This run uses the IHP SG13G2 PDK with a modified .lib file. The gates' delay, capacitance and power values were changed, so the results differ from those of the original IHP SG13G2. The other PDK files (.lef, .gds, wire RC) are unchanged.

$ cat src/rtl/vga_sync_decoder_if.sv
// Recovered-video bundle: incoming sync pair plus the rebuilt timing and lock status.
interface vga_sync_decoder_if;
    logic       hSync;
    logic       vSync;
    logic [8:0] row;
    logic [9:0] column;
    logic       displayActive;
    logic       locked;
    logic       frameStart;
    logic [7:0] errCount;

    modport master (
        output hSync, vSync,
        input  row, column, displayActive, locked, frameStart, errCount
    );

    modport slave (
        input  hSync, vSync,
        output row, column, displayActive, locked, frameStart, errCount
    );
endinterface

$ cat src/rtl/vga_sync_decoder.sv
// Rebuilds row/column/displayActive from an active-low hSync/vSync pair and tracks timing lock.
// state  | meaning
// SEARCH | waiting for a frame boundary, errors ignored
// CHECK  | counting clean frames toward lock
// LOCKED | timing trusted, displayActive enabled
module vga_sync_decoder #(
    parameter int H_ACTIVE    = 640,
    parameter int H_FP        = 16,
    parameter int H_SYNC      = 96,
    parameter int H_BP        = 48,
    parameter int V_ACTIVE    = 480,
    parameter int V_FP        = 10,
    parameter int V_SYNC      = 2,
    parameter int V_BP        = 33,
    parameter int LOCK_FRAMES = 2
) (
    input  logic              clkDiv,
    input  logic              rst,
    vga_sync_decoder_if.slave vid
);

    localparam int H_TOTAL = H_ACTIVE + H_FP + H_SYNC + H_BP;
    localparam int V_TOTAL = V_ACTIVE + V_FP + V_SYNC + V_BP;
    localparam int H_START = H_SYNC + H_BP;
    localparam int H_END   = H_START + H_ACTIVE;
    localparam int V_START = V_SYNC + V_BP;
    localparam int V_END   = V_START + V_ACTIVE;
    localparam logic [9:0] CNT_MAX = 10'd1023;

    typedef enum logic [1:0] {SEARCH, CHECK, LOCKED} lock_state_t;

    lock_state_t state, state_nxt;
    logic [3:0]  good_frames, good_nxt;
    logic        count_err;

    logic [2:0]  hs_sync, vs_sync;
    logic [9:0]  h_count, v_count;
    logic        v_pending;
    logic        seen_hfall, seen_hrise, seen_vreset;

    logic h_fall, h_rise, v_fall, v_reset;
    logic line_err, width_err, frame_err, tout_err, err_any;
    logic h_win, v_win, win;

    // bit 2 is the oldest sample; edges are judged between the two oldest flops
    assign h_fall  = hs_sync[2] & ~hs_sync[1];
    assign h_rise  = ~hs_sync[2] & hs_sync[1];
    assign v_fall  = vs_sync[2] & ~vs_sync[1];
    assign v_reset = h_fall & (v_pending | v_fall);

    assign line_err  = h_fall & seen_hfall & (h_count != 10'(H_TOTAL - 1));
    assign width_err = h_rise & seen_hrise & (h_count != 10'(H_SYNC - 1));
    assign frame_err = v_reset & seen_vreset & (v_count != 10'(V_TOTAL - 1));
    assign tout_err  = ~h_fall & (h_count == CNT_MAX - 10'd1);
    assign err_any   = line_err | width_err | frame_err | tout_err;

    assign h_win = (h_count >= 10'(H_START)) && (h_count < 10'(H_END));
    assign v_win = (v_count >= 10'(V_START)) && (v_count < 10'(V_END));
    assign win   = h_win & v_win;

    assign vid.locked = (state == LOCKED);

    always_comb begin
        state_nxt = state;
        good_nxt  = good_frames;
        count_err = 1'b0;
        case (state)
            SEARCH: begin
                if (v_reset) begin
                    state_nxt = CHECK;
                    good_nxt  = 4'd0;
                end
            end
            CHECK: begin
                if (err_any) begin
                    state_nxt = SEARCH;
                    count_err = 1'b1;
                end else if (v_reset) begin
                    good_nxt = good_frames + 4'd1;
                    if (good_nxt == 4'(LOCK_FRAMES)) begin
                        state_nxt = LOCKED;
                    end
                end
            end
            LOCKED: begin
                if (err_any) begin
                    state_nxt = SEARCH;
                    count_err = 1'b1;
                end
            end
            default: state_nxt = SEARCH;
        endcase
    end

    always_ff @(posedge clkDiv) begin
        if (rst) begin
            state       <= SEARCH;
            good_frames <= 4'd0;
        end else begin
            state       <= state_nxt;
            good_frames <= good_nxt;
        end
    end

    always_ff @(posedge clkDiv) begin
        if (rst) begin
            hs_sync           <= 3'b111;
            vs_sync           <= 3'b111;
            h_count           <= CNT_MAX;
            v_count           <= CNT_MAX;
            v_pending         <= 1'b0;
            seen_hfall        <= 1'b0;
            seen_hrise        <= 1'b0;
            seen_vreset       <= 1'b0;
            vid.row           <= 9'd0;
            vid.column        <= 10'd0;
            vid.displayActive <= 1'b0;
            vid.frameStart    <= 1'b0;
            vid.errCount      <= 8'd0;
        end else begin
            hs_sync <= {hs_sync[1:0], vid.hSync};
            vs_sync <= {vs_sync[1:0], vid.vSync};

            if (h_fall) begin
                h_count <= 10'd0;
            end else if (h_count != CNT_MAX) begin
                h_count <= h_count + 10'd1;
            end

            if (h_fall) begin
                if (v_reset) begin
                    v_count <= 10'd0;
                end else if (v_count != CNT_MAX) begin
                    v_count <= v_count + 10'd1;
                end
            end

            // a vSync fall arriving with the line start is consumed immediately
            if (v_reset) begin
                v_pending <= 1'b0;
            end else if (v_fall) begin
                v_pending <= 1'b1;
            end

            if (h_fall)  seen_hfall  <= 1'b1;
            if (h_rise)  seen_hrise  <= 1'b1;
            if (v_reset) seen_vreset <= 1'b1;

            vid.column        <= win ? (h_count - 10'(H_START)) : 10'd0;
            vid.row           <= win ? 9'(v_count - 10'(V_START)) : 9'd0;
            vid.displayActive <= win & (state_nxt == LOCKED);
            vid.frameStart    <= v_reset;

            if (count_err && (vid.errCount != 8'hFF)) begin
                vid.errCount <= vid.errCount + 8'd1;
            end
        end
    end

endmodule
$ cat src/flat_wrapper.sv
// flat-port wrapper written by rule: the top's interface ports become plain ports
module vga_sync_decoder_flat 
#(
    parameter int H_ACTIVE    = 640,
    parameter int H_FP        = 16,
    parameter int H_SYNC      = 96,
    parameter int H_BP        = 48,
    parameter int V_ACTIVE    = 480,
    parameter int V_FP        = 10,
    parameter int V_SYNC      = 2,
    parameter int V_BP        = 33,
    parameter int LOCK_FRAMES = 2
)
  (clkDiv, rst, vid_hSync, vid_vSync, vid_row, vid_column, vid_displayActive, vid_locked, vid_frameStart, vid_errCount);
  vga_sync_decoder_if vid_i ();
  input  logic clkDiv;
  input  logic rst;
  input wire logic [$bits(vid_i.hSync)-1:0] vid_hSync;
  input wire logic [$bits(vid_i.vSync)-1:0] vid_vSync;
  output wire logic [$bits(vid_i.row)-1:0] vid_row;
  output wire logic [$bits(vid_i.column)-1:0] vid_column;
  output wire logic [$bits(vid_i.displayActive)-1:0] vid_displayActive;
  output wire logic [$bits(vid_i.locked)-1:0] vid_locked;
  output wire logic [$bits(vid_i.frameStart)-1:0] vid_frameStart;
  output wire logic [$bits(vid_i.errCount)-1:0] vid_errCount;
  assign vid_i.hSync = vid_hSync;
  assign vid_i.vSync = vid_vSync;
  assign vid_row = vid_i.row;
  assign vid_column = vid_i.column;
  assign vid_displayActive = vid_i.displayActive;
  assign vid_locked = vid_i.locked;
  assign vid_frameStart = vid_i.frameStart;
  assign vid_errCount = vid_i.errCount;
  vga_sync_decoder #(.H_ACTIVE(H_ACTIVE), .H_FP(H_FP), .H_SYNC(H_SYNC), .H_BP(H_BP), .V_ACTIVE(V_ACTIVE), .V_FP(V_FP), .V_SYNC(V_SYNC), .V_BP(V_BP), .LOCK_FRAMES(LOCK_FRAMES)) u_core (.clkDiv(clkDiv), .rst(rst), .vid(vid_i));
endmodule
$ cat config.mk
export PLATFORM = ihp-sg13g2
export DESIGN_NAME = vga_sync_decoder_flat
export DESIGN_NICKNAME = d
export VERILOG_FILES = /design/src/rtl/vga_sync_decoder_if.sv /design/src/rtl/vga_sync_decoder.sv /design/src/flat_wrapper.sv
export SDC_FILE = /design/constraint.sdc
export NUM_CORES = 1
export LEC_CHECK = 0
export ABC_AREA = 0
export BUFFER_PORTS_ARGS = -buffer_cell sg13g2_buf_1
export CORE_MARGIN = 20
export CORE_UTILIZATION = 55
export CTS_CLUSTER_SIZE = 6
export DETAILED_ROUTE_END_ITERATION = 8
export HOLD_SLACK_MARGIN = 0.08
export LIB_FILES = /design/modified/sg13g2_stdcell_typ_1p20V_25C.lib
export PLACE_DENSITY = 0.87
export RECOVER_POWER = 25
export REMOVE_ABC_BUFFERS = 1
export SLEW_MARGIN = 10
export SYNTH_ARGS = -nofsm -noshare
export SYNTH_HDL_FRONTEND = slang
export SYNTH_SLANG_ARGS = --single-unit
export TNS_END_PERCENT = 30
$ cat constraint.sdc
create_clock -name clkDiv -period 4.2 [get_ports clkDiv]
set_input_delay 0.42 -clock clkDiv [delete_from_list [all_inputs] [get_ports clkDiv]]
set_output_delay 0.42 -clock clkDiv [all_outputs]
set_load 0.03 [all_outputs]
$ cat ihp-sg13g2_excerpts/config.mk
# Excerpt of ihp-sg13g2/config.mk
# A value set with ?= is a default, which the design's own settings replace.
export DONT_USE_CELLS += \
sg13g2_lgcp_1 \
sg13g2_sighold \
sg13g2_slgcp_1 \
sg13g2_dfrbp_2
export IO_PLACER_V ?= Metal2
export IO_PLACER_H ?= Metal3
export CORE_MARGIN ?= 17.5
export PLACE_DENSITY ?= 0.65
export MIN_ROUTING_LAYER    ?= Metal2
export MAX_ROUTING_LAYER    ?= Metal5
$ cat ihp-sg13g2_excerpts/tech.lef
# Excerpt of ihp-sg13g2/lef/sg13g2_tech.lef
LAYER Metal2
  TYPE ROUTING ;
  DIRECTION VERTICAL ;
  PITCH 0.48 ;
  WIDTH 0.20 ;
END Metal2
LAYER Metal3
  TYPE ROUTING ;
  DIRECTION HORIZONTAL ;
  PITCH 0.42 ;
  WIDTH 0.20 ;
END Metal3
LAYER Metal4
  TYPE ROUTING ;
  DIRECTION VERTICAL ;
  PITCH 0.48 ;
  WIDTH 0.20 ;
END Metal4
LAYER Metal5
  TYPE ROUTING ;
  DIRECTION HORIZONTAL ;
  PITCH 0.42 ;
  WIDTH 0.20 ;
END Metal5
# Excerpt of ihp-sg13g2/lef/sg13g2_stdcell.lef
SITE CoreSite
  CLASS CORE ;
  SIZE 0.48 BY 3.78 ;
END CoreSite
$ cat ihp-sg13g2_excerpts/setRC.tcl
# Excerpt of ihp-sg13g2/setRC.tcl
# Resistance in kohm and capacitance in pF, per um of wire. Final timing uses extracted values instead.
set_layer_rc -layer Metal2 -resistance 2.53519E-03 -capacitance 1.69121E-04
set_layer_rc -layer Metal3 -resistance 1.54329E-03 -capacitance 1.82832E-04
set_layer_rc -layer Metal4 -resistance 6.31424E-04 -capacitance 1.66454E-04
set_layer_rc -layer Metal5 -resistance 6.84051E-04 -capacitance 8.57431E-05
set_wire_rc -signal -resistance 2.07259E-03 -capacitance 1.73072E-04
set_wire_rc -clock -resistance 2.48603E-03 -capacitance 1.44812E-04
$ cat ihp-sg13g2_excerpts/modified/cells.lib
/* modified .lib: these are not the original PDK's values */
/* Excerpt of the modified library that the flow read. Cells: for some kinds of gate, the type with
   the most total area after synthesis of the first run. It also covers part of the worst setup path
   after layout of the first run. Some of that path's arcs have their delay table, with only the
   index points near the path's slews and loads. The other tables are samples, cut to their first
   index points. Other cells, attributes and tables are omitted. */
/* /design/modified/sg13g2_stdcell_typ_1p20V_25C.lib (modified) */
library (sg13g2_stdcell_typ_1p20V_25C) {
  delay_model : table_lookup;
  capacitive_load_unit (1,pf);
  leakage_power_unit : "1pW";
  time_unit : "1ns";
  voltage_unit : "1V";
  nom_voltage : 1.2;
  power_lut_template (POWER_7x7ds1) {
    variable_1 : input_transition_time;
    variable_2 : total_output_net_capacitance;
  }
  lu_table_template (TIMING_DELAY_7x7ds1) {
    variable_1 : input_net_transition;
    variable_2 : total_output_net_capacitance;
  }
  power_lut_template (passive_POWER_7x1ds1) {
    variable_1 : input_transition_time;
  }
  cell (sg13g2_a21oi_1) {
    area : 9.072;
    cell_leakage_power : 101.885;
    pin (Y) {
      direction : "output";
      function : "!((A1*A2)+B1)";
      timing () {
        related_pin : "A1";
        timing_sense : negative_unate;
        timing_type : combinational;
        cell_rise (TIMING_DELAY_7x7ds1) {
          index_1 ("0.0186, 0.0966, 0.174");
          index_2 ("0.001, 0.0234, 0.039");
          values ( \
            "0.0567613, 0.216231, 0.325171", \
            "0.0879038, 0.255506, 0.364959", \
            "0.104951, 0.288527, 0.399373" \
          );
        }
      }
    }
    pin (A1) {
      direction : "input";
      capacitance : 0.00298378;
      rise_capacitance : 0.00295606;
      fall_capacitance : 0.0030115;
    }
    pin (A2) {
      direction : "input";
      capacitance : 0.003019;
      rise_capacitance : 0.00306486;
      fall_capacitance : 0.00297313;
    }
    pin (B1) {
      direction : "input";
      capacitance : 0.00284951;
      rise_capacitance : 0.00291931;
      fall_capacitance : 0.00277971;
    }
  }
  cell (sg13g2_and2_1) {
    area : 9.072;
    cell_leakage_power : 154.123;
    pin (X) {
      direction : "output";
      function : "(A*B)";
      timing () {
        related_pin : "A";
        timing_sense : positive_unate;
        timing_type : combinational;
        cell_rise (TIMING_DELAY_7x7ds1) {
          index_1 ("0.0186, 0.0966");
          index_2 ("0.001, 0.0234, 0.039");
          values ( \
            "0.0643086, 0.13103, 0.173421", \
            "0.0955326, 0.163198, 0.205516" \
          );
        }
      }
    }
    pin (A) {
      direction : "input";
      capacitance : 0.00289852;
      rise_capacitance : 0.00290058;
      fall_capacitance : 0.00289644;
    }
    pin (B) {
      direction : "input";
      capacitance : 0.00289118;
      rise_capacitance : 0.00295203;
      fall_capacitance : 0.00283032;
    }
  }
  cell (sg13g2_buf_1) {
    area : 7.2576;
    pin (X) {
      direction : "output";
      function : "A";
      timing () {
        related_pin : "A";
        timing_sense : positive_unate;
        timing_type : combinational;
        cell_fall (TIMING_DELAY_7x7ds1) {
          index_1 ("0.0186, 0.0966, 0.174, 0.3294, 0.6408, 1.263");
          index_2 ("0.001, 0.0234, 0.039, 0.0648");
          values ( \
            "0.0769395, 0.157521, 0.20845, 0.292245", \
            "0.124803, 0.207519, 0.258544, 0.342407", \
            "0.153915, 0.238657, 0.289842, 0.373928", \
            "0.193779, 0.2841, 0.335146, 0.419325", \
            "0.246258, 0.346417, 0.397514, 0.481493", \
            "0.309965, 0.427644, 0.480598, 0.565129" \
          );
        }
      }
    }
    pin (A) {
      direction : "input";
      capacitance : 0.00237656;
      rise_capacitance : 0.00240737;
      fall_capacitance : 0.00234575;
    }
  }
  cell (sg13g2_buf_8) {
    area : 23.5872;
    cell_leakage_power : 997.474;
    pin (X) {
      direction : "output";
      function : "A";
    }
    pin (A) {
      direction : "input";
      capacitance : 0.00899407;
      rise_capacitance : 0.00914429;
      fall_capacitance : 0.00884386;
    }
  }
  cell (sg13g2_dfrbpq_1) {
    area : 48.9888;
    cell_leakage_power : 571.778;
    pin (Q) {
      direction : "output";
      function : "IQ";
      timing () {
        related_pin : "CLK";
        timing_sense : non_unate;
        timing_type : rising_edge;
        cell_rise (TIMING_DELAY_7x7ds1) {
          index_1 ("0.0186, 0.0966, 0.174");
          index_2 ("0.001, 0.0234, 0.039");
          values ( \
            "0.184448, 0.261436, 0.312549", \
            "0.228782, 0.306448, 0.357698", \
            "0.259071, 0.336595, 0.387832" \
          );
        }
      }
    }
    pin (CLK) {
      direction : "input";
      capacitance : 0.0026035;
      rise_capacitance : 0.00279119;
      fall_capacitance : 0.00238453;
      internal_power () {
        rise_power (passive_POWER_7x1ds1) {
          index_1 ("0.0186, 0.0966, 0.174");
          values ( \
            "0.00839557, 0.00810198, 0.00812204" \
          );
        }
      }
    }
    pin (D) {
      direction : "input";
      capacitance : 0.00133444;
      rise_capacitance : 0.00132496;
      fall_capacitance : 0.00134394;
    }
    pin (RESET_B) {
      direction : "input";
      capacitance : 0.00478146;
      rise_capacitance : 0.00479079;
      fall_capacitance : 0.00477368;
    }
    ff (IQ,IQN) {
      clear : "RESET_B'";
      clocked_on : "CLK";
      next_state : "D";
    }
  }
  cell (sg13g2_inv_1) {
    area : 5.4432;
    cell_leakage_power : 69.3035;
    pin (Y) {
      direction : "output";
      function : "!(A)";
      timing () {
        related_pin : "A";
        timing_sense : negative_unate;
        timing_type : combinational;
        cell_rise (TIMING_DELAY_7x7ds1) {
          index_1 ("0.0186, 0.0966, 0.174");
          index_2 ("0.001, 0.0234, 0.039");
          values ( \
            "0.0230325, 0.0950845, 0.143513", \
            "0.0446134, 0.142664, 0.193023", \
            "0.0553944, 0.180354, 0.236585" \
          );
        }
      }
    }
    pin (A) {
      direction : "input";
      capacitance : 0.00332624;
      rise_capacitance : 0.00338627;
      fall_capacitance : 0.00326622;
    }
  }
  cell (sg13g2_mux2_1) {
    area : 18.144;
    cell_leakage_power : 216.778;
    pin (X) {
      direction : "output";
      function : "(!S*A0)+(S*A1)";
      timing () {
        related_pin : "A0";
        timing_sense : positive_unate;
        timing_type : combinational;
        cell_rise (TIMING_DELAY_7x7ds1) {
          index_1 ("0.0186, 0.0966");
          index_2 ("0.001, 0.0234, 0.039");
          values ( \
            "0.0832059, 0.157582, 0.204333", \
            "0.120608, 0.195335, 0.242187" \
          );
        }
      }
    }
    pin (A0) {
      direction : "input";
      capacitance : 0.00291958;
      rise_capacitance : 0.00296416;
      fall_capacitance : 0.00287498;
    }
    pin (A1) {
      direction : "input";
      capacitance : 0.00302884;
      rise_capacitance : 0.00307325;
      fall_capacitance : 0.00298444;
    }
    pin (S) {
      direction : "input";
      capacitance : 0.00530283;
      rise_capacitance : 0.00535142;
      fall_capacitance : 0.00525423;
    }
  }
  cell (sg13g2_nand3_1) {
    area : 9.072;
    cell_leakage_power : 68.876;
    pin (Y) {
      direction : "output";
      function : "!(A*B*C)";
      timing () {
        related_pin : "B";
        timing_sense : negative_unate;
        timing_type : combinational;
        cell_rise (TIMING_DELAY_7x7ds1) {
          index_1 ("0.0186, 0.0966, 0.174, 0.3294");
          index_2 ("0.001, 0.0234");
          values ( \
            "0.0419428, 0.132195", \
            "0.0810067, 0.193721", \
            "0.102425, 0.243395", \
            "0.130503, 0.321383" \
          );
        }
      }
    }
    pin (A) {
      direction : "input";
      capacitance : 0.00334053;
      rise_capacitance : 0.00338226;
      fall_capacitance : 0.00329881;
    }
    pin (B) {
      direction : "input";
      capacitance : 0.00349101;
      rise_capacitance : 0.0036133;
      fall_capacitance : 0.00336872;
    }
    pin (C) {
      direction : "input";
      capacitance : 0.00345584;
      rise_capacitance : 0.00359629;
      fall_capacitance : 0.00331538;
    }
  }
  cell (sg13g2_nand3b_1) {
    area : 12.7008;
    pin (Y) {
      direction : "output";
      function : "!(!A_N*B*C)";
      timing () {
        related_pin : "A_N";
        timing_sense : positive_unate;
        timing_type : combinational;
        cell_fall (TIMING_DELAY_7x7ds1) {
          index_1 ("0.174, 0.3294, 0.6408");
          index_2 ("0.001, 0.0234, 0.039");
          values ( \
            "0.180527, 0.37649, 0.509652", \
            "0.220158, 0.415885, 0.548985", \
            "0.273614, 0.469289, 0.60212" \
          );
        }
      }
    }
    pin (A_N) {
      direction : "input";
      capacitance : 0.00257817;
      rise_capacitance : 0.00261292;
      fall_capacitance : 0.0025434;
    }
    pin (B) {
      direction : "input";
      capacitance : 0.00344878;
      rise_capacitance : 0.0035714;
      fall_capacitance : 0.00332616;
    }
    pin (C) {
      direction : "input";
      capacitance : 0.00346821;
      rise_capacitance : 0.00360893;
      fall_capacitance : 0.00332749;
    }
  }
  cell (sg13g2_nand4_1) {
    area : 10.8864;
    pin (Y) {
      direction : "output";
      function : "!(A*B*C*D)";
      timing () {
        related_pin : "B";
        timing_sense : negative_unate;
        timing_type : combinational;
        cell_rise (TIMING_DELAY_7x7ds1) {
          index_1 ("0.0186, 0.0966");
          index_2 ("0.001, 0.0234");
          values ( \
            "0.0443656, 0.134413", \
            "0.0850395, 0.196204" \
          );
        }
      }
    }
    pin (A) {
      direction : "input";
      capacitance : 0.00333039;
      rise_capacitance : 0.00336687;
      fall_capacitance : 0.00329391;
    }
    pin (B) {
      direction : "input";
      capacitance : 0.00349199;
      rise_capacitance : 0.0036041;
      fall_capacitance : 0.00337988;
    }
    pin (C) {
      direction : "input";
      capacitance : 0.00351372;
      rise_capacitance : 0.00364057;
      fall_capacitance : 0.00338688;
    }
    pin (D) {
      direction : "input";
      capacitance : 0.00347923;
      rise_capacitance : 0.00362067;
      fall_capacitance : 0.00333781;
    }
  }
  cell (sg13g2_nor2_1) {
    area : 7.2576;
    cell_leakage_power : 83.7527;
    pin (Y) {
      direction : "output";
      function : "!(A+B)";
      internal_power () {
        related_pin : "B";
        rise_power (POWER_7x7ds1) {
          index_1 ("0.0186, 0.0966, 0.174");
          index_2 ("0.001, 0.0234");
          values ( \
            "0.00223291, 0.00265055", \
            "0.00214952, 0.00239736", \
            "0.00230356, 0.00237525" \
          );
        }
      }
    }
    pin (A) {
      direction : "input";
      capacitance : 0.00410492;
      rise_capacitance : 0.00406644;
      fall_capacitance : 0.00414339;
    }
    pin (B) {
      direction : "input";
      capacitance : 0.00394073;
      rise_capacitance : 0.00404024;
      fall_capacitance : 0.00384121;
    }
  }
  cell (sg13g2_nor3_1) {
    area : 9.072;
    pin (Y) {
      direction : "output";
      function : "!(A+B+C)";
      timing () {
        related_pin : "C";
        timing_sense : negative_unate;
        timing_type : combinational;
        cell_fall (TIMING_DELAY_7x7ds1) {
          index_1 ("0.174, 0.3294");
          index_2 ("0.001, 0.0234");
          values ( \
            "0.0568198, 0.146098", \
            "0.0714384, 0.194655" \
          );
        }
      }
    }
    pin (A) {
      direction : "input";
      capacitance : 0.00406482;
      rise_capacitance : 0.00400968;
      fall_capacitance : 0.00411996;
    }
    pin (B) {
      direction : "input";
      capacitance : 0.00408005;
      rise_capacitance : 0.00406708;
      fall_capacitance : 0.00409304;
    }
    pin (C) {
      direction : "input";
      capacitance : 0.00391333;
      rise_capacitance : 0.00401784;
      fall_capacitance : 0.00380881;
    }
  }
  cell (sg13g2_o21ai_1) {
    area : 9.072;
    cell_leakage_power : 155.767;
    pin (Y) {
      direction : "output";
      function : "!((A1+A2)*B1)";
      timing () {
        related_pin : "A1";
        timing_sense : negative_unate;
        timing_type : combinational;
        cell_rise (TIMING_DELAY_7x7ds1) {
          index_1 ("0.0186, 0.0966, 0.174");
          index_2 ("0.001, 0.0234, 0.039");
          values ( \
            "0.078873, 0.26388, 0.390561", \
            "0.112511, 0.302118, 0.429133", \
            "0.134383, 0.334843, 0.462323" \
          );
        }
      }
      internal_power () {
        related_pin : "B1";
        rise_power (POWER_7x7ds1) {
          index_1 ("0.0186, 0.0966, 0.174");
          index_2 ("0.001, 0.0234, 0.039");
          values ( \
            "0.00119104, 0.00155222, 0.00154686", \
            "0.00108318, 0.00138622, 0.00141363", \
            "0.00118746, 0.00128449, 0.00138039" \
          );
        }
      }
    }
    pin (A1) {
      direction : "input";
      capacitance : 0.00424815;
      rise_capacitance : 0.00436487;
      fall_capacitance : 0.00413144;
    }
    pin (A2) {
      direction : "input";
      capacitance : 0.00420916;
      rise_capacitance : 0.0044447;
      fall_capacitance : 0.00397361;
    }
    pin (B1) {
      direction : "input";
      capacitance : 0.00404413;
      rise_capacitance : 0.00415752;
      fall_capacitance : 0.00393075;
    }
  }
  cell (sg13g2_or2_1) {
    area : 9.072;
    cell_leakage_power : 152.81;
    pin (X) {
      direction : "output";
      function : "(A+B)";
      timing () {
        related_pin : "A";
        timing_sense : positive_unate;
        timing_type : combinational;
        cell_rise (TIMING_DELAY_7x7ds1) {
          index_1 ("0.0186, 0.0966");
          index_2 ("0.001, 0.0234, 0.039");
          values ( \
            "0.0653854, 0.141916, 0.192298", \
            "0.108495, 0.185632, 0.236076" \
          );
        }
      }
    }
    pin (A) {
      direction : "input";
      capacitance : 0.00264156;
      rise_capacitance : 0.00263145;
      fall_capacitance : 0.00265166;
    }
    pin (B) {
      direction : "input";
      capacitance : 0.00245792;
      rise_capacitance : 0.00251339;
      fall_capacitance : 0.00240244;
    }
  }
  cell (sg13g2_tiehi) {
    area : 7.2576;
    cell_leakage_power : 39.4849;
    pin (L_HI) {
      direction : "output";
      function : "1";
    }
  }
  cell (sg13g2_xnor2_1) {
    area : 14.5152;
    cell_leakage_power : 136.337;
    pin (Y) {
      direction : "output";
      function : "!(A^B)";
      timing () {
        related_pin : "A";
        timing_sense : non_unate;
        timing_type : combinational;
        cell_rise (TIMING_DELAY_7x7ds1) {
          index_1 ("0.0186, 0.0966, 0.174");
          index_2 ("0.001, 0.0234");
          values ( \
            "0.0723468, 0.247932", \
            "0.108977, 0.290715", \
            "0.131733, 0.327668" \
          );
        }
      }
    }
    pin (A) {
      direction : "input";
      capacitance : 0.00607153;
      rise_capacitance : 0.00610738;
      fall_capacitance : 0.00603569;
    }
    pin (B) {
      direction : "input";
      capacitance : 0.00549537;
      rise_capacitance : 0.00551838;
      fall_capacitance : 0.00547237;
    }
  }
}
(results with the modified .lib)
Yosys cells after proc, flatten, opt, wreduce, memory -nomap -nowiden:

Cells that the tools add are included.

* bitwise logic cells: 22
* add/subtract/negate cells: 6
* muxes and demuxes: 16
* reductions and logical operators: 12
* eq/ne operators: 14
* $lt $le $gt $ge: 4
* divide/modulo/power cells: 0
* shift operators: 0
* multiply operators: 0

Operators with widths (count)
* $mux W10: 4
* $ne A10 B10 Y1 const B: 4
* $add A10 B1 Y10 const B: 2
* $lt A10 B10 Y1 const B: 2
* $and A1 B1 Y1: 13
* $mux W4: 3
* $eq A10 B10 Y1 const B: 1
* $ge A10 B6 Y1 const B: 1
* $ge A10 B8 Y1 const B: 1
* $mux W2: 5
* $ne A10 B7 Y1 const B: 1
* $sub A10 B8 Y10 const B: 1
* $sub A9 B6 Y9 const B: 1
* $add A8 B1 Y8 const B: 1
* $ne A8 B8 Y1 const B: 1
* $pmux W4 S2: 1
* $pmux W2 S3: 1
* $reduce_bool A2 Y1: 3
* $reduce_or A2 Y1: 3
* $not A1 Y1: 5
* $add A4 B1 Y4 const B: 1
* $eq A2 B2 Y1 const B: 2
* $eq A4 B2 Y1 const B: 1
* $ne A2 B1 Y1 const B: 2
* other kinds (8): 14

* bits in writable memories: 0
* bits of input ports: 4
* ROM bits: 0
* memories kept: 0
* register bits: 65
* bits in latches: 0

Depth between registers and ports, before layout:

Gate-level depths: netlist of the first run.

* depth in word-level cells: 12
* mapped depth: 9

Worst setup path before layout of the first run:

No wires, ideal clock.

* kind: flip-flop to flip-flop
* start: reg u_core.h_count[0]
* end: reg u_core.good_frames[2]
* required time: 4.048 ns
* slack: 2.550 ns
* period minus slack after synthesis: 1.650 ns
* path buffers: 2
* arrival: 1.498 ns
* stages on the path, launching flop included: 9
* path through: dfrbpq_1 -> and2_1 -> nand4_1 -> o21ai_1 -> nand4_1 -> buf_4 -> buf_8 -> nand3b_1 -> nand3_1

* cells in the longest elaborated chain, start to end: 7
* elaborated cells between the ends (all ways): 11
* classes of those cells: eq/ne: 4; bitwise: 6; reduce/logical: 1

RTL lines
* from (decl): RTL line vga_sync_decoder.sv:37 `logic [9:0] h_count, v_count;`
* from (signal assigned): RTL line vga_sync_decoder.sv:127 `h_count <= h_count + 10'd1;`
* $ne A10 B10 Y1 / $ne A10 B7 Y1 (equally long branches): RTL line vga_sync_decoder.sv:51, vga_sync_decoder.sv:52
* $and A1 B1 Y1 (on tied branches): RTL line vga_sync_decoder.sv:51, vga_sync_decoder.sv:52
* $or A1 B1 Y1 (2 in series): RTL line vga_sync_decoder.sv:55 `assign err_any = line_err | width_err | frame_err | tout_err;`
* $or A1 B1 Y1 *: RTL line vga_sync_decoder.sv:55
* $ne A2 B2 Y1 (no line) *
* $reduce_and A4 Y1 (no line) *
* to (signal assigned): RTL line vga_sync_decoder.sv:101 `good_frames <= good_nxt;`
* to (decl): RTL line vga_sync_decoder.sv:33 `logic [3:0] good_frames, good_nxt;`

Mark *: on every way between the ends. The rest lies on a longest branch, timed or not.
A chain may end at the register's enable or synchronous reset.

Worst setup path after layout of the first run:

* start: reg u_core.hs_sync[2]
* end: reg u_core.good_frames[2]

* cells in the longest elaborated chain, start to end: 9
* elaborated cells between the ends (all ways): 19
* classes of those cells: eq/ne: 3; bitwise: 15; reduce/logical: 1

RTL lines
* from (decl): RTL line vga_sync_decoder.sv:36 `logic [2:0] hs_sync, vs_sync;`
* from (signal assigned): RTL line vga_sync_decoder.sv:121 `hs_sync <= {hs_sync[1:0], vid.hSync};`
* $not A1 Y1: RTL line vga_sync_decoder.sv:47 `assign h_rise = ~hs_sync[2] & hs_sync[1];`
* $and A1 B1 Y1: RTL line vga_sync_decoder.sv:47
* $and A1 B1 Y1 (2 in series): RTL line vga_sync_decoder.sv:52 `assign width_err = h_rise & seen_hrise & (h_count != 10'(H_SYNC - 1));`
* $or A1 B1 Y1 (3 in series): RTL line vga_sync_decoder.sv:55
* $ne A2 B2 Y1 (no line)
* $reduce_and A4 Y1 (no line) *

Marks and branches as above.

Use of the excerpt's cells after synthesis of the first run:

Instances and area
* dfrbpq_1: count 65, total area 3184.3 um^2
* o21ai_1: count 30, total area 272.2 um^2
* nor2_1: count 35, total area 254.0 um^2
* a21oi_1: count 22, total area 199.6 um^2
* nand3_1: count 18, total area 163.3 um^2
* mux2_1: count 8, total area 145.2 um^2
* nand4_1: count 12, total area 130.6 um^2
* xnor2_1: count 9, total area 130.6 um^2
* or2_1: count 14, total area 127.0 um^2
* and2_1: count 12, total area 108.9 um^2
* inv_1: count 19, total area 103.4 um^2
* nor3_1: count 11, total area 99.8 um^2
* buf_8: count 4, total area 94.3 um^2
* buf_1: count 11, total area 79.8 um^2
* nand3b_1: count 3, total area 38.1 um^2
* tiehi: count 1, total area 7.3 um^2
* other types (19): count 78, total area 856.3 um^2
* total: count 352, total area 5994.7 um^2

Worst setup path after layout of the first run, arc by arc:

Extracted parasitics: loads include the wires, and delays are computed at the effective capacitance, not at the whole load.

* kind: flip-flop to flip-flop
* clock arrival at the launching flip-flop: 0.5147 ns

Arcs
* dfrbpq_1: arc CLK to Q, edge in and out rise to rise, wire delay to the input 0.0000 ns, input transition 0.0517 ns, fanout 4, load 0.0153 pF, cell delay 0.2525 ns, arrival at the output 0.7672 ns
* nor2b_1: arc B_N to Y, edge in and out rise to rise, wire delay to the input 0.0001 ns, input transition 0.0830 ns, fanout 6, load 0.0285 pF, cell delay 0.2475 ns, arrival at the output 1.0148 ns
* buf_1: arc A to X, edge in and out rise to rise, wire delay to the input 0.0001 ns, input transition 0.2343 ns, fanout 8, load 0.0413 pF, cell delay 0.3399 ns, arrival at the output 1.3548 ns
* nor3_1: arc C to Y, edge in and out rise to fall, wire delay to the input 0.0002 ns, input transition 0.2537 ns, fanout 1, load 0.0052 pF, cell delay 0.0845 ns, arrival at the output 1.4395 ns
* nand4_1: arc B to Y, edge in and out fall to rise, wire delay to the input 0.0000 ns, input transition 0.0612 ns, fanout 1, load 0.0052 pF, cell delay 0.0855 ns, arrival at the output 1.5250 ns
* nand4_1: arc D to Y, edge in and out rise to fall, wire delay to the input 0.0000 ns, input transition 0.0727 ns, fanout 8, load 0.0404 pF, cell delay 0.5884 ns, arrival at the output 2.1135 ns
* buf_1: arc A to X, edge in and out fall to fall, wire delay to the input 0.0010 ns, input transition 0.6509 ns, fanout 3, load 0.0205 pF, cell delay 0.3346 ns, arrival at the output 2.4492 ns
* buf_1: arc A to X, edge in and out fall to fall, wire delay to the input 0.0001 ns, input transition 0.1236 ns, fanout 8, load 0.0416 pF, cell delay 0.2774 ns, arrival at the output 2.7266 ns
* nand3b_1: arc A_N to Y, edge in and out fall to fall, wire delay to the input 0.0007 ns, input transition 0.1954 ns, fanout 1, load 0.0041 pF, cell delay 0.2131 ns, arrival at the output 2.9404 ns
* nand3_1: arc B to Y, edge in and out fall to rise, wire delay to the input 0.0000 ns, input transition 0.1009 ns, fanout 1, load 0.0028 pF, cell delay 0.0914 ns, arrival at the output 3.0319 ns

* arrival: 3.0319 ns
* required time: 4.5739 ns
* slack: 1.5420 ns

(results with the modified .lib)
==> metrics.cfg, run 1 <==
[setup_path]
cpMaxStageDelayCell = nand4_1
timing.critical_path.mode_cell = buf_1
worstPathArrival_ns = 3.03
cp-start-kind = register
endpoint_kind = register
critical-path-max-stage-delay_ns = 0.59
required_ns = 4.57
critical_path.max_fanout = 8
crit_type = reg -> reg
crit_chain = nor2b_1, buf_1, nor3_1, nand4_1, nand4_1, buf_1, buf_1, nand3b_1, nand3_1

[sta]
finalSetupTns_ns = 0
hold_violations = 0
maxSlewHeadroom_pct = 74.04
max_freq_mhz = 376.2
report.final.slew_viol_count = 0
rsz0062_at_grt = no
tightest_slew_ns = 0.6509
finalCritPeriodShare_pct = 63.29
clock-skew-final_ns = 0.008540
setup-violations-final = 0
fanout_violations = 1
period_needed_ns = 2.658

[detailed_routing]
drtAntennaViolNets = 0
vias = 2576
drcViolationCount = 0
wl_um = 9331
routedWlPerCell_um = 19.48
drtPass1Iterations = 4
drtIter0Drc = 229
via_per_inst = 5.378

[yosys]
synth_area_mm2 = 0.005995
synth.avg_cell_area_um2 = 17.03
ys_seq_elements = 65
ys_warn_count = 1
yosysTopAreaCellShare_pct = 53.12
synth_flop_cell = dfrbpq_1
yosysTopAreaCell = dfrbpq_1
ys_types = 35
synthesis.instances = 352
synth_area_leaders = dfrbpq_1 (53%), o21ai_1 (4.5%), nor2_1 (4.2%)
yosysSeqAreaShare_pct = 53.12

[cells_and_area]
drive_gt1_share_pct = 7.516
finalNetCount = 470
antenna_cells = 0
fin_util_pct = 69.48
area_growth_pct = 18.64

[global_routing]
grt-ovfl-total = 0
antenna_found_initial = 0
grt_max_degree = 17
grt_pass1_vias = 2673
grt_pass1_wl_um = 15390
grt_util_all_layers_pct = 6.405

[floorplanning]
die_y_um = 144.4
core_area_mm2 = 0.01024
start_util_pct = 58.56
ios = 34
dieWidth_um = 144.4
rows = 26
die_area_mm2 = 0.02085
taps = 0

[run_status]
violations = fanout limit
status = finished with violations

[cts]
path_clk_slew_ns = 0.05
cts_setup_buffers = 0
h-tree-depth = 4
clockBufferDepth = 2
cts.sinks = 65
clock-root-buffer = buf_4
cts-resized-gates = 0
insertion_delay_ns = 0.52
cts_hold_buf = 0
numCtsBuffers = 17
cts_tree = built

[placed_design]
place_congestion = 0.5086
numPortBuffers = 33
detailed_place_hpwl_um = 7114

[job]
cap_violations = 0

[pwr]
p_leak_nw = 196.7
vdd.ir_drop.worst_uv = 1960
power_density_mw_per_mm2 = 204.5

[hold_path]
holdCritPathClass = in -> reg

[worst paths after layout]
path | slack, ns | depth (start not counted) | startpoint | end
hold / removal | 0.12 | 2 | vid_hSync | u_core.hs_sync[0]
setup reg to reg | 1.54 | 9 | u_core.hs_sync[2] | u_core.good_frames[2]
hold reg to reg | 0.35 | 1 | u_core.vs_sync[0] | u_core.vs_sync[1]
setup / recovery | 1.54 | 9 | u_core.hs_sync[2] | u_core.good_frames[2]
[logic make-up after synthesis]
| group | Yosys count | synth area share [%] |
|---|---|---|
| simple gates | 166 | 25.91 |
| xor+xnor | 11 | 2.663 |
| mux | 8 | 2.421 |
| buf+inv | 39 | 5.751 |
| flops | 65 | 53.12 |
| compound gates | 62 | 10.02 |
| other cells | 1 | 0.1211 |
[layout by cell type, fill, tap and decap left out, types with 13 or more instances in the layout]
master	count
nand3_1	18
inv_1	19
nand2_1	14
a21oi_1	22
o21ai_1	30
buf_2	15
nor2b_1	13
dfrbpq_1	65
buf_1	51
tiehi	65
nor2_1	35
or2_1	14
buf_8	16
[worst max-delay path: cells and delay by family (launching register included)]
| family | cells | cell delay (ns) |
|---|---|---|
| and+or+nand+nor | 6 | 1.31 |
| buffers and inverters | 3 | 0.95 |
| DFF | 1 | 0.25 |
[synth_stat cells, drive strengths merged, types with 6 or more instances]
cell	count
nand2	15
nor2	35
xnor2	9
dfrbpq	65
nor3	12
nor4	6
and2	12
nor2b	13
and3	6
inv	19
buf	20
a21oi	22
mux2	8
nand3	18
o21ai	30
or2	14
nand4	12
nand2b	10
[through the flow]
step / std cells / hold WS [ns] / setup slack, ns / cell area (um^2) / power (mW)
after global routing: 479 / 0.08499 / 1.336 / 7112 / 1.521
final: 479 / 0.1199 / 1.542 / 7112 / 1.455
after global placement: 447 / 0.3198 / 1.825 / 6588 / 0.8599
after detailed placement: 447 / 0.3218 / 1.630 / 6588 / 0.8690
after CTS: 479 / 0.09838 / 1.608 / 7116 / 1.464
after floorplan: 396 / 0.3157 / 1.963 / 6218 / 0.8250
[cell type report]
class	count	area (um^2)
tie cells	65	471.7
fillers	503	3124
inverters	19	103.4
clock buffers	32	528.0
flip-flops and latches	65	3184
multi-input cells	247	2455
repair buffers	51	370.1
[routing by layer]
metal | GRT usage [%] | routed length [um] | share of wire [%] | up-vias
Metal2 | 16.13 | 5082 | 54 | 1114
Metal5 | 0 | 32 | 0.34 | -
Metal1 | - | - | - | 1430
Metal3 | 10.20 | 4073 | 44 | 29
Metal4 | 0 | 143 | 1.5 | 3
[state kept, by name (all words and copies together), names as in the netlist, 3 cells and up]
name                 count
u_core.good_frames       4
u_core.h_count          10
u_core.hs_sync           3
u_core.v_count          10
u_core.vid.column       10
u_core.vid.errCount      8
u_core.vid.row           9
u_core.vs_sync           3
[power breakdown]
group / internal [mW] / switching, mW
sequential: 0.652 / 0.0308
clock: 0.415 / 0.177
combinational: 0.0629 / 0.117
total: 1.13 / 0.325
(Power assumes the default switching activity.)
==> run 2, diff against run 1 <==
==> constraint.sdc (replaced) <==
create_clock -name clkDiv -period 2.7 [get_ports clkDiv]
set_input_delay 0.27 -clock clkDiv [delete_from_list [all_inputs] [get_ports clkDiv]]
set_output_delay 0.27 -clock clkDiv [all_outputs]
set_load 0.03 [all_outputs]
(results with the modified .lib)
==> run 2 against run 1 <==
Compared with the run above: the flow still finishes with violations (fanout limit); combinational power up 56%; first-iteration DRC count down 25%; sequential cell count unchanged; die area unchanged; power up 55%; clock skew down 0.0036 ns; via count up 1.6%; non-clock buffer count up 2; register-to-register slack worse by 1.0 ns; critical endpoint is now u_core.vid.column[6]; largest cell class unchanged; highest routed layer unchanged.
==> metrics.cfg, run 2 (synthesis results as in run 1) <==
[run_status]
status = finished with violations
violations = fanout limit

[cts]
path_clk_slew_ns = 0.05  ; about the same
insertion_delay_ns = 0.52  ; about the same
cts_hold_buf = 2  ; +2
h-tree-depth = 4  ; unchanged
clock-root-buffer = buf_4
numCtsBuffers = 17  ; unchanged
cts.sinks = 65  ; unchanged
cts_tree = built
cts_setup_buffers = 0  ; unchanged
cts-resized-gates = 0  ; unchanged
clockBufferDepth = 2  ; unchanged

[detailed_routing]
vias = 2617  ; +1.6%
wl_um = 9387  ; +0.60%
drt-metal2-wl_um = 5240  ; +3.1%
via_per_inst = 5.441  ; +1.2%
drtPass1Iterations = 4  ; unchanged
wl_metal3_um = 3886  ; -4.6%
drtIter0Drc = 172  ; -25%
drtAntennaViolNets = 0  ; unchanged
routedWlPerCell_um = 19.52  ; +0.18%
drcViolationCount = 0  ; unchanged
metal4_length_um = 251  ; +76%

[sta]
hold_violations = 0  ; unchanged
report.final.slew_viol_count = 0  ; unchanged
worst_slack_ns = 0.5044  ; -1.038 ns
tightest_slew_ns = 0.5413  ; -0.1096 ns
finalSetupTns_ns = 0  ; unchanged
max_freq_mhz = 455.5  ; +21%
clock-skew-final_ns = 0.004918  ; -0.003622 ns
finalCritPeriodShare_pct = 81.32  ; +18 points
maxSlewHeadroom_pct = 78.41  ; +4.4 points
hold_slack_ns = 0.2753  ; +0.1554 ns
period_needed_ns = 2.196  ; -0.4625 ns
setup-violations-final = 0  ; unchanged
fanout_violations = 1  ; unchanged
rsz0062_at_grt = no

[floorplanning]
start_util_pct = 58.56  ; unchanged
core_area_mm2 = 0.01024  ; unchanged
rows = 26  ; unchanged
die_area_mm2 = 0.02085  ; unchanged
taps = 0  ; unchanged
dieWidth_um = 144.4  ; unchanged
ios = 34  ; unchanged
die_y_um = 144.4  ; unchanged

[pwr]
combPwrFrac_pct = 12.4  ; about the same
p_leak_nw = 197.3  ; +0.31%
clkPwrFrac_pct = 40.5  ; -0.2 points
power_frac_seq_pct = 47.0  ; about the same
switching_power_uw = 501.9  ; +54%
vdd.ir_drop.worst_uv = 3962  ; +100%
power_density_mw_per_mm2 = 316.4  ; +55%
internal-power_mw = 1.758  ; +56%
swShare_pct = 22.20  ; -0.14 points

[setup_path]
cp-start-kind = register
critical_path.max_fanout = 8  ; unchanged
worstPathArrival_ns = 2.55  ; -0.48 ns
endpoint_kind = register
required_ns = 3.05  ; -1.52 ns
crit_type = reg -> reg

[cells_and_area]
reg_top3 = u_core.h_count: 10 flops, u_core.v_count: 10 flops, u_core.vid.column: 10 flops
mostFrequentLayoutCells = dfrbpq_1 (65), tiehi (65), buf_1 (51)
antenna_cells = 0  ; unchanged
final_cell_area_mm2 = 0.007145  ; +0.46%
finalNetCount = 472  ; +0.43%
drive_gt1_share_pct = 7.484  ; -0.031 points
area_growth_pct = 19.19
fill_cells = 495  ; -1.6%
fin_cells = 481  ; +0.42%

[placed_design]
numPortBuffers = 33  ; unchanged
dp_slack_ns = 0.4940  ; -1.136 ns
place_congestion = 0.5138  ; +1.0%
dp_cells = 447  ; unchanged
detailed_place_hpwl_um = 7197  ; +1.2%
placed_area_mm2 = 0.006588  ; unchanged

[hold_path]
holdCritPathClass = in -> reg

[global_routing]
antenna_found_initial = 0  ; unchanged
grt_pass1_vias = 2594  ; -3.0%
grt-ovfl-total = 0  ; unchanged
grt_max_degree = 17  ; unchanged
grt_util_all_layers_pct = 6.419  ; +0.014 points
grt_pass1_wl_um = 15620  ; +1.5%

[job]
cap_violations = 0  ; unchanged

run 2: area by class of cell:
type | instances | area (um^2) | area share [%]
repair buffers | 53 | 402.8 | 5.637
multi-input cells | 247 | 2455 | 34.36
inverters | 19 | 103.4 | 1.447
clock buffers | 32 | 528.0 | 7.390
tie cells | 65 | 471.7 | 6.602
flip-flops and latches | 65 | 3184 | 44.57
run 2: routing by layer:
| metal | track usage [%] | part of all wire, % | up-vias |
|---|---|---|---|
| Metal5 | 0 | 0.096 | - |
| Metal4 | 0 | 2.7 | 2 |
| Metal3 | 9.583 | 41 | 58 |
| Metal2 | 17.01 | 56 | 1117 |
| Metal1 | - | - | 1440 |
run 2: critical path, stage by stage, from the launching register on:
cell	delay, ns
dfrbpq_1	0.23
buf_1	0.25
or4_2	0.22
nand3_1	0.14
a221oi_1	0.51
nand2_2	0.24
buf_1	0.30
a21oi_1	0.14
run 2: power by group through the flow:
stage / Sequential (mW) / Combinational [mW] / Clock (mW)
finish: 1.06 / 0.281 / 0.916
global placement: 1.07 / 0.261 / 0
CTS: 1.06 / 0.275 / 0.936
global route: 1.07 / 0.312 / 0.977
floorplan: 1.07 / 0.215 / 0
detailed placement: 1.08 / 0.271 / 0
run 2: final timing paths:
check                                       start                    end  slack [ns]  cells after the start
worst max register to register  u_core.v_count[4]   u_core.vid.column[6]        0.50                      7
worst max-delay path            u_core.v_count[4]   u_core.vid.column[6]        0.50                      7
worst min-delay path                          rst  u_core.good_frames[0]        0.28                      4
worst min register to register  u_core.hs_sync[0]      u_core.hs_sync[1]        0.36                      1
run 2: per-stage QoR:
stage / utilization, % / power (mW)
floorplan: - / 1.283
global placement: 64.36 / 1.335
detailed placement: 64.36 / 1.349
CTS: 69.83 / 2.274
global route: 69.80 / 2.358
finish: 69.80 / 2.260
==> run 3, diff against run 2 <==
--- a/config.mk
+++ b/config.mk
@@ -8,12 +8,12 @@
 export ABC_AREA = 0
 export BUFFER_PORTS_ARGS = -buffer_cell sg13g2_buf_1
 export CORE_MARGIN = 20
-export CORE_UTILIZATION = 55
+export CORE_UTILIZATION = 53
 export CTS_CLUSTER_SIZE = 6
 export DETAILED_ROUTE_END_ITERATION = 8
 export HOLD_SLACK_MARGIN = 0.08
 export LIB_FILES = /design/modified/sg13g2_stdcell_typ_1p20V_25C.lib
-export PLACE_DENSITY = 0.87
+export PLACE_DENSITY = 0.88
 export RECOVER_POWER = 25
 export REMOVE_ABC_BUFFERS = 1
 export SLEW_MARGIN = 10
==> constraint.sdc (replaced) <==
create_clock -name clkDiv -period 1.9 [get_ports clkDiv]
set_input_delay 0.19 -clock clkDiv [delete_from_list [all_inputs] [get_ports clkDiv]]
set_output_delay 0.19 -clock clkDiv [all_outputs]
set_load 0.03 [all_outputs]
(results with the modified .lib)
==> run 3 against run 2 <==
Compared with the run above: the flow still finishes with violations (fanout limit); largest cell class unchanged; utilization shrank 2.2 points; power up 44%; wire length rose by 0.92%; critical endpoint is now u_core.good_frames[0].
==> metrics.cfg, run 3 (synthesis results as in run 1) <==
[run_status]
status = finished with violations
violations = fanout limit

[sta]
hold_slack_ns = 0.3495  ; +0.07419 ns
tightest_slew_ns = 0.4976  ; -0.04368 ns
hold_violations = 0  ; unchanged
rsz0062_at_grt = no
setup-violations-final = 0  ; unchanged
report.final.slew_viol_count = 0  ; unchanged
clock-skew-final_ns = 0.005444  ; +0.0005257 ns
fanout_violations = 1  ; unchanged
max_freq_mhz = 567.8  ; +25%
finalCritPeriodShare_pct = 92.70  ; +11 points
maxSlewHeadroom_pct = 80.15  ; +1.7 points
period_needed_ns = 1.761  ; -0.4343 ns

[floorplanning]
die_area_mm2 = 0.02142  ; +2.7%
rows = 27  ; +3.8%
ios = 34  ; unchanged
dieWidth_um = 146.4  ; +1.4%
start_util_pct = 55.37  ; -3.2 points
taps = 0  ; unchanged
core_area_mm2 = 0.01083  ; +5.8%
die_y_um = 146.4  ; +1.4%

[setup_path]
reg2reg_to = u_core.good_frames[0]
cp-start-kind = register
worstPathArrival_ns = 2.14  ; -0.41 ns
r2r_setup_slack_ns = 0.14  ; -0.37 ns
crit_type = reg -> reg
critical_path.max_fanout = 8  ; unchanged
required_ns = 2.28  ; -0.77 ns
rr_worst_depth = 7  ; unchanged
cp-endpoint = u_core.good_frames[0]
r2r_start = u_core.h_count[5]
endpoint_kind = register
cp-startpoint = u_core.h_count[5]

[cts]
insertion_delay_ns = 0.53  ; about the same
cts.sinks = 65  ; unchanged
cts_tree = built
h-tree-depth = 4  ; unchanged
path_clk_slew_ns = 0.06  ; about the same
clockBufferDepth = 2  ; unchanged
clock-root-buffer = buf_4
numCtsBuffers = 17  ; unchanged

[hold_path]
holdCritStartpoint = u_core.hs_sync[0]
holdCritPathClass = reg -> reg

[global_routing]
grt_max_degree = 17  ; unchanged
grt_pass1_vias = 2722  ; +4.9%
grt-ovfl-total = 0  ; unchanged
grt_util_all_layers_pct = 6.405  ; -0.014 points
grt_pass1_wl_um = 15840  ; +1.4%
antenna_found_initial = 0  ; unchanged

[detailed_routing]
drtPass1Iterations = 4  ; unchanged
routedWlPerCell_um = 19.02  ; -2.5%
wl_um = 9473  ; +0.92%
drtIter0Drc = 193  ; +12%
wl_metal3_um = 3971  ; +2.2%
drcViolationCount = 0  ; unchanged
metal4_length_um = 327  ; +30%
drtAntennaViolNets = 0  ; unchanged
via_per_inst = 5.426  ; -0.28%
vias = 2702  ; +3.2%
drt-metal2-wl_um = 5144  ; -1.8%

[placed_design]
dp_cells = 461  ; +3.1%
place_congestion = 0.4847  ; -5.7%
detailed_place_hpwl_um = 7113  ; -1.2%
numPortBuffers = 33  ; unchanged

[cells_and_area]
reg_top3 = u_core.h_count: 10 flops, u_core.v_count: 10 flops, u_core.vid.column: 10 flops
area_growth_pct = 22.03
mostFrequentLayoutCells = tiehi (65), buf_1 (64), dfrbpq_1 (63)
antenna_cells = 0  ; unchanged
drive_gt1_share_pct = 8.434  ; +0.95 points
fin_cells = 498  ; +3.5%
mostFrequentLayoutCell = tiehi
finalNetCount = 489  ; +3.6%

[pwr]
vdd.ir_drop.worst_uv = 5099  ; +29%
p_leak_nw = 218.5  ; +11%
power_density_mw_per_mm2 = 446.3  ; +41%

[job]
cap_violations = 0  ; unchanged

-- run 3: how the worst min path moves through the flow --
stage / to / slack (ns) / cells after the start
4_1_cts: u_core.seen_hrise / 0.35 / 2
2_1_floorplan: u_core.seen_hrise / 0.25 / 1
3_3_place_gp: u_core.vs_sync[1] / 0.32 / 1
5_1_grt: u_core.vs_sync[0] / 0.37 / 3
6_report: u_core.hs_sync[1] / 0.35 / 1
3_5_place_dp: u_core.hs_sync[1] / 0.33 / 1
-- run 3: repair_timing --
item	CTS	global route
pin swaps	1	3
cloned	0	0
hold buffers	3	0
hold endpoints to repair	3	0
setup endpoints to repair	1	10
setup buffers	0	2
resized for setup	0	5
-- run 3: cell type report --
| cell class | instances | area, um^2 |
|---|---|---|
| Timing Repair Buffer | 70 | 566.1 |
| Clock buffer | 32 | 528.0 |
| Sequential cell | 65 | 3188 |
| Multi-Input combinational cell | 247 | 2459 |
| Tie cell | 65 | 471.7 |
| Inverter | 19 | 103.4 |
| Fill cell | 537 | 3511 |
-- run 3: metal layers --
metal	share of wire (%)	vias up	global-route usage, %
Metal2	54	1160	17.07
Metal4	3.5	2	0.02155
Metal5	0.31	-	0
Metal3	42	67	9.480
Metal1	-	1473	-
-- run 3: where the power goes --
group	internal [mW]	switching [mW]
Sequential	1.44	0.0618
Combinational	0.172	0.273
Clock	0.918	0.397
-- run 3: metrics by stage --
| step | total power, mW | cell area [um^2] | TNS, ns | worst slack [ns] | utilization [%] |
|---|---|---|---|---|---|
| after floorplan | 1.824 | 6218 | -3.782 | -0.3370 | - |
| after global placement | 1.922 | 6701 | 0 | 0.04494 | 61.89 |
| after detailed placement | 1.939 | 6701 | 0 | 0.01090 | 61.89 |
| after CTS | 3.263 | 7278 | 0 | 0.01434 | 67.22 |
| after global routing | 3.415 | 7316 | 0 | 0.003374 | 67.57 |
| final | 3.265 | 7316 | 0 | 0.1387 | 67.57 |
-- run 3: worst max-delay path: stages, from the launching register on --
cell and delay [ns]:
dfrbpq_1 0.32, and4_1 0.22, nand4_1 0.21, nand4_1 0.16, buf_4 0.21, buf_4 0.19, nand4_1 0.19, nand3_1 0.12
